[src/rtl/alu_imm_pkg.sv]
// Shared constants and FSM state type for the OP-IMM sequencer.
package alu_imm_pkg;

    localparam logic [6:0] OP_IMM = 7'b0010011;

    localparam logic [2:0] F3_ADDI  = 3'd0;
    localparam logic [2:0] F3_SLLI  = 3'd1; // unsupported: shift
    localparam logic [2:0] F3_SLTI  = 3'd2;
    localparam logic [2:0] F3_SLTIU = 3'd3;
    localparam logic [2:0] F3_XORI  = 3'd4;
    localparam logic [2:0] F3_SRXI  = 3'd5; // unsupported: shift
    localparam logic [2:0] F3_ORI   = 3'd6;
    localparam logic [2:0] F3_ANDI  = 3'd7;

    typedef enum logic [1:0] {
        StIdle,
        StRead,
        StExec,
        StWb
    } state_e;

endpackage

[src/rtl/alu_imm_decode.sv]
// Combinational OP-IMM field extraction, imm12 sign extension and legality check.
module alu_imm_decode
    import alu_imm_pkg::*;
#(
    parameter int unsigned XLEN       = 32,
    parameter int unsigned REG_ADDR_W = 5
) (
    input  logic [31:0]           instr_i,
    output logic [REG_ADDR_W-1:0] rd_o,
    output logic [REG_ADDR_W-1:0] rs1_o,
    output logic [2:0]            funct3_o,
    output logic [XLEN-1:0]       imm_o,
    output logic                  legal_o
);

    logic [6:0] opcode;

    assign opcode   = instr_i[6:0];
    assign rd_o     = instr_i[7 +: REG_ADDR_W];
    assign funct3_o = instr_i[14:12];
    assign rs1_o    = instr_i[15 +: REG_ADDR_W];
    assign imm_o    = {{(XLEN - 12){instr_i[31]}}, instr_i[31:20]};

    // The attached ALU has no shifter, so the shift-immediate encodings are rejected.
    assign legal_o = (opcode == OP_IMM) && (funct3_o != F3_SLLI) && (funct3_o != F3_SRXI);

endmodule

[src/rtl/alu_imm_sequencer.sv]
// Sequences one OP-IMM instruction at a time: decode, RF read, registered ALU, writeback.
module alu_imm_sequencer
    import alu_imm_pkg::*;
#(
    parameter int unsigned XLEN        = 32,
    parameter int unsigned REG_ADDR_W  = 5,
    parameter int unsigned ALU_LATENCY = 1
) (
    input  logic                  clock_i,
    input  logic                  reset_n_i,
    input  logic                  instr_valid_i,
    output logic                  instr_ready_o,
    input  logic [31:0]           instr_i,
    output logic [REG_ADDR_W-1:0] rf_rs1_addr_o,
    input  logic [XLEN-1:0]       rf_rs1_data_i,
    output logic                  alu_enable_o,
    output logic [2:0]            alu_funct3_o,
    output logic [XLEN-1:0]       alu_rs1_o,
    output logic [XLEN-1:0]       alu_immediate_o,
    input  logic [XLEN-1:0]       alu_rd_value_i,
    output logic                  wb_valid_o,
    input  logic                  wb_ready_i,
    output logic [REG_ADDR_W-1:0] wb_rd_o,
    output logic [XLEN-1:0]       wb_value_o,
    output logic                  illegal_o,
    output logic                  busy_o
);

    localparam int unsigned CntW = (ALU_LATENCY > 1) ? $clog2(ALU_LATENCY + 1) : 1;

    logic [REG_ADDR_W-1:0] dec_rd;
    logic [REG_ADDR_W-1:0] dec_rs1;
    logic [2:0]            dec_funct3;
    logic [XLEN-1:0]       dec_imm;
    logic                  dec_legal;

    state_e                state_q;
    logic [CntW-1:0]       cnt_q;
    logic                  instr_ready_q;
    logic [REG_ADDR_W-1:0] rf_rs1_addr_q;
    logic                  alu_enable_q;
    logic [2:0]            funct3_q;
    logic [XLEN-1:0]       rs1_val_q;
    logic [XLEN-1:0]       imm_q;
    logic [REG_ADDR_W-1:0] rd_q;
    logic                  wb_valid_q;
    logic [REG_ADDR_W-1:0] wb_rd_q;
    logic [XLEN-1:0]       wb_value_q;
    logic                  illegal_q;

    alu_imm_decode #(
        .XLEN       (XLEN),
        .REG_ADDR_W (REG_ADDR_W)
    ) u_decode (
        .instr_i  (instr_i),
        .rd_o     (dec_rd),
        .rs1_o    (dec_rs1),
        .funct3_o (dec_funct3),
        .imm_o    (dec_imm),
        .legal_o  (dec_legal)
    );

    always_ff @(posedge clock_i or negedge reset_n_i) begin
        if (!reset_n_i) begin
            state_q       <= StIdle;
            cnt_q         <= '0;
            instr_ready_q <= 1'b0;
            rf_rs1_addr_q <= '0;
            alu_enable_q  <= 1'b0;
            funct3_q      <= '0;
            rs1_val_q     <= '0;
            imm_q         <= '0;
            rd_q          <= '0;
            wb_valid_q    <= 1'b0;
            wb_rd_q       <= '0;
            wb_value_q    <= '0;
            illegal_q     <= 1'b0;
        end else begin
            illegal_q <= 1'b0;
            case (state_q)
                StIdle: begin
                    if (instr_valid_i && instr_ready_q && dec_legal) begin
                        rd_q          <= dec_rd;
                        funct3_q      <= dec_funct3;
                        imm_q         <= dec_imm;
                        rf_rs1_addr_q <= dec_rs1;
                        instr_ready_q <= 1'b0;
                        state_q       <= StRead;
                    end else begin
                        // Also raises ready on the first edge after reset release.
                        instr_ready_q <= 1'b1;
                        if (instr_valid_i && instr_ready_q) begin
                            illegal_q <= 1'b1;
                        end
                    end
                end
                StRead: begin
                    rs1_val_q    <= rf_rs1_data_i;
                    alu_enable_q <= 1'b1;
                    cnt_q        <= CntW'(ALU_LATENCY);
                    state_q      <= StExec;
                end
                StExec: begin
                    if (cnt_q == '0) begin
                        wb_value_q   <= alu_rd_value_i;
                        alu_enable_q <= 1'b0;
                        if (rd_q != '0) begin
                            wb_valid_q <= 1'b1;
                            wb_rd_q    <= rd_q;
                            state_q    <= StWb;
                        end else begin
                            instr_ready_q <= 1'b1;
                            state_q       <= StIdle;
                        end
                    end else begin
                        cnt_q <= cnt_q - CntW'(1);
                    end
                end
                StWb: begin
                    if (wb_ready_i) begin
                        wb_valid_q    <= 1'b0;
                        instr_ready_q <= 1'b1;
                        state_q       <= StIdle;
                    end
                end
                default: state_q <= StIdle;
            endcase
        end
    end

    assign instr_ready_o   = instr_ready_q;
    assign rf_rs1_addr_o   = rf_rs1_addr_q;
    assign alu_enable_o    = alu_enable_q;
    assign alu_funct3_o    = funct3_q;
    assign alu_rs1_o       = rs1_val_q;
    assign alu_immediate_o = imm_q;
    assign wb_valid_o      = wb_valid_q;
    assign wb_rd_o         = wb_rd_q;
    assign wb_value_o      = wb_value_q;
    assign illegal_o       = illegal_q;
    assign busy_o          = (state_q != StIdle);

endmodule

[config.mk]
export PLATFORM = ihp-sg13g2
export DESIGN_NAME = alu_imm_sequencer
export DESIGN_NICKNAME = d
export VERILOG_FILES = /design/src/rtl/alu_imm_pkg.sv /design/src/rtl/alu_imm_decode.sv /design/src/rtl/alu_imm_sequencer.sv
export SDC_FILE = /design/constraint.sdc
export NUM_CORES = 1
export LEC_CHECK = 0
export ABC_AREA = 1
export BUFFER_PORTS_ARGS = -buffer_cell sg13g2_buf_4
export CELL_PAD_IN_SITES_DETAIL_PLACEMENT = 1
export CELL_PAD_IN_SITES_GLOBAL_PLACEMENT = 2
export CORE_MARGIN = 22
export CORE_UTILIZATION = 30
export DETAILED_ROUTE_END_ITERATION = 12
export MAX_ROUTING_LAYER = Metal4
export PLACE_DENSITY = 0.77
export SYNTH_ARGS = -nofsm -noshare
export SYNTH_HDL_FRONTEND = slang
export SYNTH_HIERARCHICAL = 1
export SYNTH_SLANG_ARGS = --single-unit
[constraint.sdc]
create_clock -name clock_i -period 1.6 [get_ports clock_i]
set_input_delay 0.32 -clock clock_i [delete_from_list [all_inputs] [get_ports clock_i]]
set_output_delay 0.32 -clock clock_i [all_outputs]
set_load 0.01 [all_outputs]
==> After elaboration in Yosys (flattened, before gate mapping) <==
Cells that the tools add are included.
{ "op_classes": {"add_sub_neg": 1, "n_eq_ne": 11, "mux": 21, "bitwise": 1, "n_reduce_logical": 17} }
{ "op_table": {"columns": ["cell", "n"], "rows": [
  ["1-bit two-way mux", 12],
  ["2-bit != test (second input constant)", 5],
  ["2-bit two-way mux", 4],
  ["2-bit one-hot mux with 4 select lines", 1],
  ["4-bit AND reduction", 2],
  ["7-bit by 5-bit equality test with 1-bit output (second input constant)", 1],
  ["1-bit one-hot mux with 2 select lines", 3],
  ["2-bit AND reduction", 3],
  ["3-bit AND reduction", 2],
  ["2-bit nonzero test", 3],
  ["5-bit nonzero test", 1],
  ["2-bit equality test (second input constant)", 2],
  ["1-bit logical AND", 4],
  ["3-bit by 1-bit != test with 1-bit output (second input constant)", 1],
  ["3-bit != test (second input constant)", 1],
  ["1-bit one-hot mux with 3 select lines", 1],
  ["3-bit nonzero test", 1],
  ["2-bit by 1-bit equality test with 1-bit output (second input constant)", 1],
  ["2-bit logical NOT", 1],
  ["1-bit inverter", 1],
  ["1-bit subtractor (second input constant)", 1]
]} }
{ "totals": {"regBits": 101, "input_bits": 100, "wordCells": 64} }

==> Depth between registers and ports, before layout <==
Gate-level depths: netlist of the first run.
{ "depth": {"depth_word": 6, "mapped_depth": 9} }

==> Modules after synthesis <==
The synthesis of the first run kept the hierarchy.
{ "modules_own_cells": {"columns": ["module", "instances", "cells_per_inst", "area_per_inst_um2", "seq_area_each_um2"], "rows": [
  ["alu_imm_sequencer", 1, 305, 8534.9, 5927.6],
  ["alu_imm_decode", 1, 53, 395.5, 0.0]
]} }

==> Least setup slack after synthesis of the first run <==
OpenSTA, ideal clock, no wires.
{ "synth_timing": {"path_kind": "input to register", "startpoint": "in instr_i[6]", "endpoint": "reg rd_q[0]", "setup_time_ps": 126, "arrival_ps": 952, "path_slack_ps": 522, "cell_stages": 8, "n_path_buf": 1, "cell_sequence": "inv_2 > nand3_1 > nor3_2 > nor2b_2 > nand2_2 > buf_1 > nor2_1 > a21oi_1"} }
{ "synth_between": {"elab_chain_len": 5} }
{ "synth_rtl": {"columns": ["item", "line_no", "source"], "rows": [
  ["start: declaration", "alu_imm_sequencer.sv:13", "input logic [31:0] instr_i,"],
  ["7-bit by 5-bit equality test with 1-bit output", "alu_imm_decode.sv:25", "assign legal_o = (opcode == OP_IMM) && (funct3_o != F3_SLLI) && (funct3_o != F3_SRXI);"],
  ["1-bit logical AND (2 in series)", "alu_imm_decode.sv:25", null],
  ["via dec_legal", "alu_imm_sequencer.sv:35", "logic dec_legal;"],
  ["1-bit logical AND", "alu_imm_sequencer.sv:82", "if (instr_valid_i && instr_ready_q && dec_legal) begin"],
  ["2-bit AND reduction (no source line)", null, null],
  ["end signal: assignment", "alu_imm_sequencer.sv:83", "rd_q <= dec_rd;"],
  ["end: declaration", "alu_imm_sequencer.sv:45", "logic [REG_ADDR_W-1:0] rd_q;"]
]} }
The timed path passes the listed nets, and every way through them passes these cells.
A chain may end at the register's enable or synchronous reset.

==> Worst setup path after layout of the first run <==
{ "layout_timing": {"startpoint": "reg state_q[1]", "endpoint": "out busy_o"} }
{ "layout_between": {"elab_chain_len": 1} }
{ "layout_rtl": {"columns": ["item", "line_no", "source"], "rows": [
  ["start: declaration", "alu_imm_sequencer.sv:37", "state_e state_q;"],
  ["start signal: assignment", "alu_imm_sequencer.sv:65", "state_q <= StIdle;"],
  ["start signal: assignment", "alu_imm_sequencer.sv:88", "state_q <= StRead;"],
  ["start signal: assignment", "alu_imm_sequencer.sv:101", "state_q <= StExec;"],
  ["2-bit nonzero test", "alu_imm_sequencer.sv:141", "assign busy_o = (state_q != StIdle);"],
  ["end: declaration", "alu_imm_sequencer.sv:26", "output logic busy_o"]
]} }
No other way between the ends.

==> run metrics, run 1 <==
Avg Vias per Cell approximately 5.5; final setup fails 0; placed insts between 500 and 600; CP required about 1.3 ns; vias post-DR 3,391; cells after synthesis between 300 and 400; worst-case clock buffer depth 3; total grt overflow 0; Starting Density slightly above 30%; vias in the first global route 3,980; Die Y between 200 and 250 microns; sequential element share of the synthesized area roughly two thirds; share of cells above drive strength 1 46.0%; area grow syn2layout 50.8%; antenna cells 0; Crit Path Class reg -> out; share of the synthesized area in the top cell type 66.4%; initial antenna violation count 0; port bufs roughly 210; core area slightly below 0.03 sq mm; Fin. Hold Viols 0; nets@finish 713; worst-margin pin slew 0.335 ns; Worst Setup Slack, final 0.350 ns; Synth Register Bits ~120; CP arrival 0.93 ns; 1st-iter DRT viols between 100 and 150; CTS root buffer buf_8; die width ~220 microns; worst reg2reg path depth 5; DRT antenna net count 0; Post-Syn Nets 458; run status finished, violations left; GRT Overall Usage under 10%; clock sinks about 120; sw frac 20.7%; worst vdd ir between 0.01 and 0.015 V; Die ar. between 0.04 and 0.05 sq mm; CP endpoint kind output pin; Final Skew 0.00501 ns; Max Fclk between 0.7 and 0.8 GHz; Setup WS pre-CTS 0.0771 ns; fin cells between 600 and 700; TAP cells 0; commonest register cell after synthesis dfrbpq_1; DP HPWL approximately 17 mm; Synth Warn # 4; DR DRC count 0; post-CTS setup buffers 0; Synth area leaders dfrbpq_1, mux2_1, buf_1; hold_buf cts 0; CTS resizes 0; sw power 2680 uW; # IOs approximately 210; power after layout between 10,000 and 15,000 uW; most common library cells after synthesis dfrbpq_1, mux2_1, buf_1; row cnt between 40 and 50; clock transition at the registers of the reported paths roughly 0.020 ns; cts bufs inserted slightly below 50; Seq pwr share between 40% and 50%; power density cells a little under 1000 mW/mm^2; max-fanout violation count 1; hold crit path type in -> reg; Relative slew margins ~87%; syn avg cell area ~25 sq um; CTS tree done; Netlist Area Pre-Place just under 0.009 sq mm; Combinational Power Share 22.9%; WL/cell 34.9 microns; Post-DP Area between 0.01 and 0.015 sq mm; cell taking the most area after synthesis dfrbpq_1; RSZ-0062 raised after global routing false; Max Cap Violations 0; Final period util 78.1%; worst-path maximum fanout 6; final instance area around 0.013 sq mm; fin crit period 1.25 ns; Clock Latency Late Sink roughly 0.37 ns; first-pass GRT wire length between 30 and 40 mm; setup TNS 0 ns; most numerous cell in the Yosys netlist dfrbpq_1; nature of the critical path startpoint flop; clock power share between 30% and 40%; cell-internal power 10,300 uW; failing checks max-fanout violations; Synth cell types 21; P_leak roughly 1.1 uW; H-tree level count 5; drt total wl around 22 mm; Hold Path Depth 3; Slew Limit Fails 0; GP Congestion around 0.73; drt first pass iters 4; largest net degree at the start of global routing 17
[power by group through the flow]
stage	sequential (uW)	clock, uW	combinational, uW
after floorplan	5980	0	1210
after global placement	5870	0	2950
after detailed placement	5890	0	3000
after CTS	5870	4180	3030
after global routing	5940	4350	3190
final	5860	4120	2960
[sequential cells by signal, summed over array words and instances (netlist names), 2 cells and up]
name             cells
alu_funct3_o         3
alu_immediate_o     32
alu_rs1_o           32
rd_q                 5
rf_rs1_addr_o        5
state_q              2
wb_rd_o              5
wb_value_o          32
[path summary, 6_finish.rpt]
| path | startpoint | to | slack [ns] |
|---|---|---|---|
| worst min register to register | wb_valid_o$_DFFE_PN0P_ | wb_valid_o$_DFFE_PN0P_ | 0.29 |
| worst min-delay path | instr_i[8] | rd_q[1]$_DFFE_PN0P_ | 0.13 |
| worst max register to register | state_q[1]$_DFFE_PN0P_ | wb_value_o[2]$_DFFE_PN0P_ | 0.39 |
| max in group asynchronous | reset_n_i | rf_rs1_addr_o[0]$_DFFE_PN0P_ | 0.97 |
| min in group asynchronous | reset_n_i | wb_value_o[31]$_DFFE_PN0P_ | 0.31 |
| worst max-delay path | state_q[1]$_DFFE_PN0P_ | busy_o | 0.35 |
[critical path: stages, from the launching register on]
cell      delay [ns]
dfrbpq_1        0.22
nor2_1          0.19
inv_1           0.07
buf_4           0.08
[layer usage]
metal | GRT usage [%] | wire length, microns | vias up
Metal1 | - | - | 1789
Metal2 | 14.9 | 11300 | 1594
Metal3 | 10.4 | 10300 | 8
Metal4 | 0 | 51 | 0
Metal5 | - | 0 | -
[cell families after synthesis]
family,count (synthesis),synth area share (%)
flip-flops,121,66.4
multiplexers,104,21.1
buffers and inverters,72,6.68
AND/OR/NAND/NOR,46,4.25
AO/OA/AOI/OAI,15,1.56
[through the flow]
step,hold slack (ns),util (%)
6_report,0.133,45.9
5_1_grt,0.108,45.9
4_1_cts,0.111,45.9
3_5_place_dp,0.288,40.7
3_3_place_gp,0.280,40.7
2_1_floorplan,0.281,-
[cell usage in the layout (no fill, tap or decap)]
cell type / instances
buf_4: 219
dfrbpq_1: 121
mux2_1: 104
buf_1: 35
buf_8: 33
inv_1: 19
nand2_1: 18
buf_16: 16
nor2_1: 14
a21oi_1: 8
buf_2: 8
o21ai_1: 6
nand3_1: 5
nand2_2: 3
nand2b_1: 2
nor2b_2: 1
inv_4: 1
nor2_2: 1
nand4_1: 1
a21o_1: 1
inv_2: 1
nor3_2: 1
[layout make-up]
| class | instances | area, sq um |
|---|---|---|
| clock buffer | 49 | 1500 |
| timing repair buffer | 262 | 3510 |
| fill | 1805 | 15800 |
| clock inverter | 7 | 38.1 |
| inverter | 14 | 83.5 |
| sequential | 121 | 5930 |
| multi-input combinational | 165 | 2410 |
(Power assumes the default switching activity.)
==> inputs of run 2 (changes only) <==
- PLACE_DENSITY: 0.77 -> 0.8
- clock period: 1.6 -> 1.07 ns (I/O delays scaled with it)
==> run 2 against run 1 <==
Effect of this change:
- the run still ends with max-fanout violations unresolved
- die area is the same
- register-to-register slack lost 0.31 ns
- clock skew grew 0.0038 ns
- flip-flop and latch count is the same
- global-route usage grew 0.13 points
- clock power grew 49%
- worst hold slack lost 0.10 ns
- largest cell class unchanged
- highest routed layer unchanged
==> run metrics, run 2 (same netlist as run 1, synthesis figures left out) <==
nature of the critical path startpoint flop; Crit Reg-Reg Endpoint wb_value_o[31]$_DFFE_PN0P_; run status finished, violations left; CP endpoint kind flop; worst vdd ir 0.0131 V (+8.5%); H-tree level count 5 (unchanged); row cnt 45 (unchanged); Slew Limit Fails 0 (unchanged); CTS tree done; hold worst-path end illegal_o$_DFF_PN0_; Avg Vias per Cell 5.40 (-1.6%); CP required 1.32 ns (+0.04 ns); 1st-iter DRT viols 87 (-27%); share of cells above drive strength 1 49.6% (+3.6 points); drt total wl 21.8 mm (+0.76%); hold_ws 0.0313 ns (-0.102 ns); # IOs 214 (unchanged); CP arrival 1.24 ns (+0.31 ns); r2r setup slk 0.08 ns (-0.31 ns); Hold Path Depth 3 (unchanged); Worst R2R Start state_q[0]$_DFFE_PN0P_; drt first pass iters 3 (-1); clock sinks 121 (unchanged); Max Cap Violations 0 (unchanged); vias in the first global route 4,032 (+1.3%); power density cells 1430 mW/mm^2 (+49%); Fin. Hold Viols 0 (unchanged); Die Y 217 microns (unchanged); worst-case clock buffer depth 3 (unchanged); Final period util between 90% and 100%; Crit Path Class reg -> reg; vias post-DR 3,373 (-0.53%); RSZ-0062 raised after global routing false; nets@finish 720 (+0.98%); most frequent cells in the layout buf_4, dfrbpq_1, mux2_1, buf_8, buf_1; worst reg2reg path depth 7 (+2); setup TNS 0 ns (unchanged); Relative slew margins 91.2% (+4.5 points); Worst Setup Slack, final 0.0770 ns (-0.273 ns); DR DRC count 0 (unchanged); Clock Latency Late Sink 0.37 ns (about the same); antenna cells 0 (unchanged); Max Fclk approximately 1.0 GHz; die width 217 microns (unchanged); DP HPWL 17.8 mm (+2.4%); Min-Delay Startpoint instr_valid_i; final setup fails 0 (unchanged); Final Skew 0.00877 ns (+0.00376 ns); failing checks max-fanout violations; CTS root buffer buf_8; fin crit period roughly 0.99 ns; port bufs 213 (unchanged); clock transition at the registers of the reported paths 0.02 ns (about the same); WL/cell 34.8 microns (-0.37%); Starting Density 30.5% (unchanged); total grt overflow 0 (unchanged); first-pass GRT wire length 32.8 mm (+2.8%); worst-path maximum fanout 8 (+2); TAP cells 0 (unchanged); worst-margin pin slew 0.221 ns (-0.114 ns); initial antenna violation count 0 (unchanged); GP Congestion 0.747 (+1.7%); Setup WS pre-CTS -0.141 ns (-0.218 ns); max-fanout violation count 1 (unchanged); P_leak 1.07 uW (-1.2%); GRT Overall Usage 8.76% (+0.13 points); cts bufs inserted 49 (unchanged); core area 0.0293 sq mm (unchanged); DRT antenna net count 0 (unchanged); largest net degree at the start of global routing 17 (unchanged); area grow syn2layout 54.3%; commonest non-fill, non-tap cell in the layout buf_4; Die ar. 0.0469 sq mm (unchanged); hold crit path type in -> reg
## run 2: changes by cell type in the layout (fill, tap and decap cells not counted), sizes merged
| cell | previous run | this run |
|---|---|---|
| buf | 311 | 318 |
## run 2: worst max-delay path, cell delays in order (launching register included)
cell      delay, ns
dfrbpq_2       0.19
buf_2          0.10
inv_4          0.04
nand2_2        0.06
nor2_2         0.10
buf_8          0.12
buf_4          0.11
mux2_1         0.16
## run 2: power by group
part / internal [uW] / total, uW / switching, uW
combinational: 3020 / 4770 / 1760
sequential: 8200 / 8760 / 555
clock: 4440 / 6140 / 1700
total: 15700 / 19700 / 4010
## run 2: layer usage
metal | share of wire (%) | vias up | wire [microns] | global-route usage, %
Metal1 | - | 1808 | - | -
Metal2 | 54 | 1561 | 11900 | 15.3
Metal3 | 45 | 4 | 9890 | 10.5
Metal4 | 0.055 | 0 | 12 | 0
Metal5 | 0 | - | 0 | -
## run 2: worst max-delay path by stage
stage	start	to	slack [ns]
CTS	state_q[0]$_DFFE_PN0P_	busy_o	0.02
global placement	instr_i[6]	alu_funct3_o[2]$_DFFE_PN0P_	-0.09
finish	state_q[0]$_DFFE_PN0P_	wb_value_o[31]$_DFFE_PN0P_	0.08
detailed placement	instr_i[6]	rd_q[0]$_DFFE_PN0P_	-0.14
floorplan	instr_i[6]	rd_q[0]$_DFFE_PN0P_	0.1
global route	state_q[0]$_DFFE_PN0P_	instr_ready_o$_DFFE_PN0P_	0.02
## run 2: timing repair
action,CTS,global route
endpoints found under the hold margin,0,0
endpoints found under the setup margin,1,4
gates cloned,0,0
setup buffers,3,0
hold buffers,0,0
pin swaps,1,0
resized for setup,3,3
## run 2: final cells by class
cell class	count	area, sq um
Clock buffer	49	1500
Clock inverter	7	38.1
Fill cell	1785	15500
Sequential cell	121	5930
Multi-Input combinational cell	165	2420
Inverter	14	83.5
Timing Repair Buffer	269	3810
## run 2: through the flow
step                      std cells  area, sq um  power, uW  utilization, %
after detailed placement        567        12200      13600            41.6
after global placement          567        12200      13500            41.6
after CTS                       626        13800      19900            47.0
after floorplan                 358         8930      10700               -
after global routing            625        13800      20500            47.0
final                           625        13800      19700            47.0
==> inputs of run 3 (changes only) <==
- ABC_AREA: 1 -> not set
- PLACE_DENSITY: 0.8 -> 0.78
==> run 3 against run 2 <==
Effect of this change:
- the flow still finishes with violations (max-fanout violations)
- combinational power shrank 72%
- area after synthesis rose by 3.3%
- cell area down 0.17%
- flip-flop and latch count is the same
- first-iteration DRC count grew 53%
- count of clock-buffer cells in the layout unchanged
- global-route usage fell by 0.27 points
- register-to-register slack about the same
- non-clock buffer count did not move
- die area is 2.6% higher
- sequential share of layout area grew 0.074 points
- worst hold slack lost 0.0060 ns
==> run metrics, run 3 <==
commonest non-fill, non-tap cell in the layout buf_4; Seq pwr share 47.8% (+3.3 points); DP HPWL 17.8 mm (-0.17%); cell taking the most area after synthesis dfrbpq_1; Fin. Hold Viols 0 (unchanged); 1st-iter DRT viols 133 (+53%); Die ar. 0.0481 sq mm (+2.6%); WL Metal3 10.1 mm (+2.4%); core area 0.0305 sq mm (+3.9%); max-fanout violation count 1 (unchanged); Synth Register Bits 121 (unchanged); Synth Warn # 4 (unchanged); worst-path maximum fanout 8 (unchanged); placed insts 550 (-3.0%); first-pass GRT wire length 32.0 mm (-2.4%); Post-DP Area 0.0122 sq mm (about the same); TAP cells 0 (unchanged); Combinational Power Share 9.2% (-15 points); Synth cell types 26 (+24%); nature of the critical path startpoint primary input; Slew Limit Fails 0 (unchanged); CP endpoint kind flop; Final Skew 0.00631 ns (-0.00246 ns); clock power share 42.9% (+12 points); DRT antenna net count 0 (unchanged); worst vdd ir 0.0356 V (+170%); r2r setup slk 0.07 ns (about the same); row cnt 46 (+2.2%); DR WL Metal4 0 microns (-100%); cells after synthesis 342 (-4.5%); vias in the first global route 3,926 (-2.6%); RSZ-0062 raised after global routing true; most frequent cells in the layout buf_4, dfrbpq_1, mux2_1, buf_8, buf_1; fin crit period 1.01 ns (+0.0216 ns); CP arrival 1.26 ns (+0.02 ns); most numerous cell in the Yosys netlist dfrbpq_1; worst reg2reg path depth 5 (-2); hold crit path type in -> reg; clock transition at the registers of the reported paths 0.02 ns (about the same); max incr delay on CP 0.18 ns (about the same); share of cells above drive strength 1 49.5% (-0.093 points); port bufs 213 (unchanged); Max Cap Violations 0 (unchanged); Clock Latency Late Sink 0.36 ns (about the same); final setup fails 0 (unchanged); CTS root buffer buf_8; share of the synthesized area in the top cell type 64.3% (-2.1 points); H-tree level count 5 (unchanged); # IOs 214 (unchanged); Metal2 WL 11.8 mm (-0.35%); Synth area leaders dfrbpq_1, mux2_1, buf_1; fillers 1,897 (+6.3%); die width 219 microns (+1.3%); cell-internal power 11,900 uW (-24%); worst-margin pin slew 0.294 ns (+0.0728 ns); GRT Overall Usage 8.49% (-0.27 points); largest net degree at the start of global routing 17 (unchanged); Die Y 219 microns (+1.3%); nets@finish 703 (-2.4%); failing checks max-fanout violations; Worst R2R Start state_q[0]$_DFFE_PN0P_; run status finished, violations left; Hold Path Depth 3 (unchanged); P_leak 1.14 uW (+6.5%); hold_buf cts 0 (unchanged); Post-Syn Nets 442 (-3.5%); critical path cell sequence buf_4 > or2_1 > nor4_2 > and3_1 > and2_1 > buf_2 > buf_8 > mux2_1; sw frac 16.4% (-4.0 points); initial antenna violation count 0 (unchanged); clock sinks 121 (unchanged); drt total wl 21.9 mm (+0.84%); Netlist Area Pre-Place 0.00922 sq mm (+3.3%); hold worst-path end illegal_o$_DFF_PN0_; sequential element share of the synthesized area 64.3% (-2.1 points); commonest register cell after synthesis dfrbpq_1; area grow syn2layout 49.2%; Final period util 94.8% (+2.0 points); drt first pass iters 4 (+1); DR DRC count 0 (unchanged); Relative slew margins 88.3% (-2.9 points); syn avg cell area 27.0 sq um (+8.1%); Max Fclk 0.986 GHz (-2.1%); WL/cell 36.1 microns (+3.7%); fin cells 608 (-2.7%); CP required 1.31 ns (about the same); CTS tree done; sw power 2350 uW (-41%); vias post-DR 3,363 (-0.30%); most common library cells after synthesis dfrbpq_1, mux2_1, buf_1; Crit Path Class in -> reg; total grt overflow 0 (unchanged); Starting Density 30.3% (-0.19 points); power density cells 1040 mW/mm^2 (-27%); hold_ws 0.0253 ns (-0.00595 ns); final instance area 0.0138 sq mm (-0.17%); antenna cells 0 (unchanged); Final Util 45.2% (-1.9 points); Crit Reg-Reg Endpoint alu_rs1_o[13]$_DFFE_PN0P_; cts bufs inserted 49 (unchanged); Min-Delay Startpoint instr_valid_i; worst-case clock buffer depth 3 (unchanged); GP Congestion 0.734 (-1.7%); Slowest cell on crit path nor4_2; Avg Vias per Cell 5.53 (+2.5%)
==> run 3: cell types whose count changed in the layout (fill, tap and decap cells not counted), moves of 3 or more <==
cell	before	now
nand2_1	17	1
nor2_1	12	2
inv_1	19	10
buf_1	21	29
nand3_1	5	12
a21oi_1	8	2
buf_2	17	11
nand3b_1	0	6
mux2_2	0	4
nand2_2	4	1
nor2b_1	0	3
==> run 3: repair_timing <==
action                                  in CTS  in global routing
setup buffers                                0                  3
endpoints found under the hold margin        0                  0
endpoints found under the setup margin       1                  1
resized for setup                            2                  1
pin swaps                                    1                  1
==> run 3: worst max-delay path, delay by kind of cell <==
kind,cells,cell delay (ns)
buf+inv,3,0.31
mux,1,0.16
simple gates,4,0.57
==> run 3: power by group through the flow <==
stage / logic, uW / clock network [uW] / registers [uW]
6_report: 1320 / 6140 / 6840
5_1_grt: 1420 / 6490 / 6880
4_1_cts: 1350 / 6230 / 6850
3_5_place_dp: 1340 / 0 / 6890
3_3_place_gp: 1310 / 0 / 6870
2_1_floorplan: 339 / 0 / 6930
==> run 3: how the worst max path moves through the flow <==
stage	from	end	slack, ns	cells after the start
2_1_floorplan	instr_i[3]	rd_q[1]$_DFFE_PN0P_	-0.1	7
3_3_place_gp	instr_i[3]	alu_immediate_o[17]$_DFFE_PN0P_	-0.28	8
3_5_place_dp	instr_i[3]	alu_immediate_o[18]$_DFFE_PN0P_	-0.31	8
4_1_cts	state_q[1]$_DFFE_PN0P_	busy_o	0.003	3
5_1_grt	state_q[1]$_DFFE_PN0P_	busy_o	-0.001	3
6_report	instr_i[3]	alu_immediate_o[30]$_DFFE_PN0P_	0.06	8
==> run 3: layout make-up <==
class	instances	area, sq um	share of cell area [%]
Multi-Input combinational cell	158	2490	18.1
Clock inverter	7	38.1	0.277
Inverter	4	23.6	0.171
Sequential cell	121	5930	43.1
Clock buffer	49	1500	10.9
Timing Repair Buffer	269	3770	27.4
==> run 3: through the flow <==
step	setup slack, ns	power [uW]	TNS [ns]
CTS	0.00288	14400	0
global placement	-0.277	8180	-10.93
global route	-0.00142	14800	-0.00142
detailed placement	-0.305	8220	-11.78
floorplan	-0.0991	7270	-4.01
finish	0.0555	14300	0
==> run 3: kinds of logic (layout without fill, tap and decap cells) <==
logic type             after synthesis  in the layout  synth area share [%]
and+or+nand+nor                     37             37                  4.19
muxes                              109            109                  21.5
AOI/OAI and AO/OA                   12             12                  1.26
DFF                                121            121                  64.3
buffers and inverters               63            329                  8.75
==> run 3: metal layers <==
metal	vias up	global-route usage (%)	share of wire [%]
Metal1	1781	-	-
Metal5	-	-	0
Metal2	1582	14.9	54
Metal4	0	0	0
Metal3	0	10.1	46
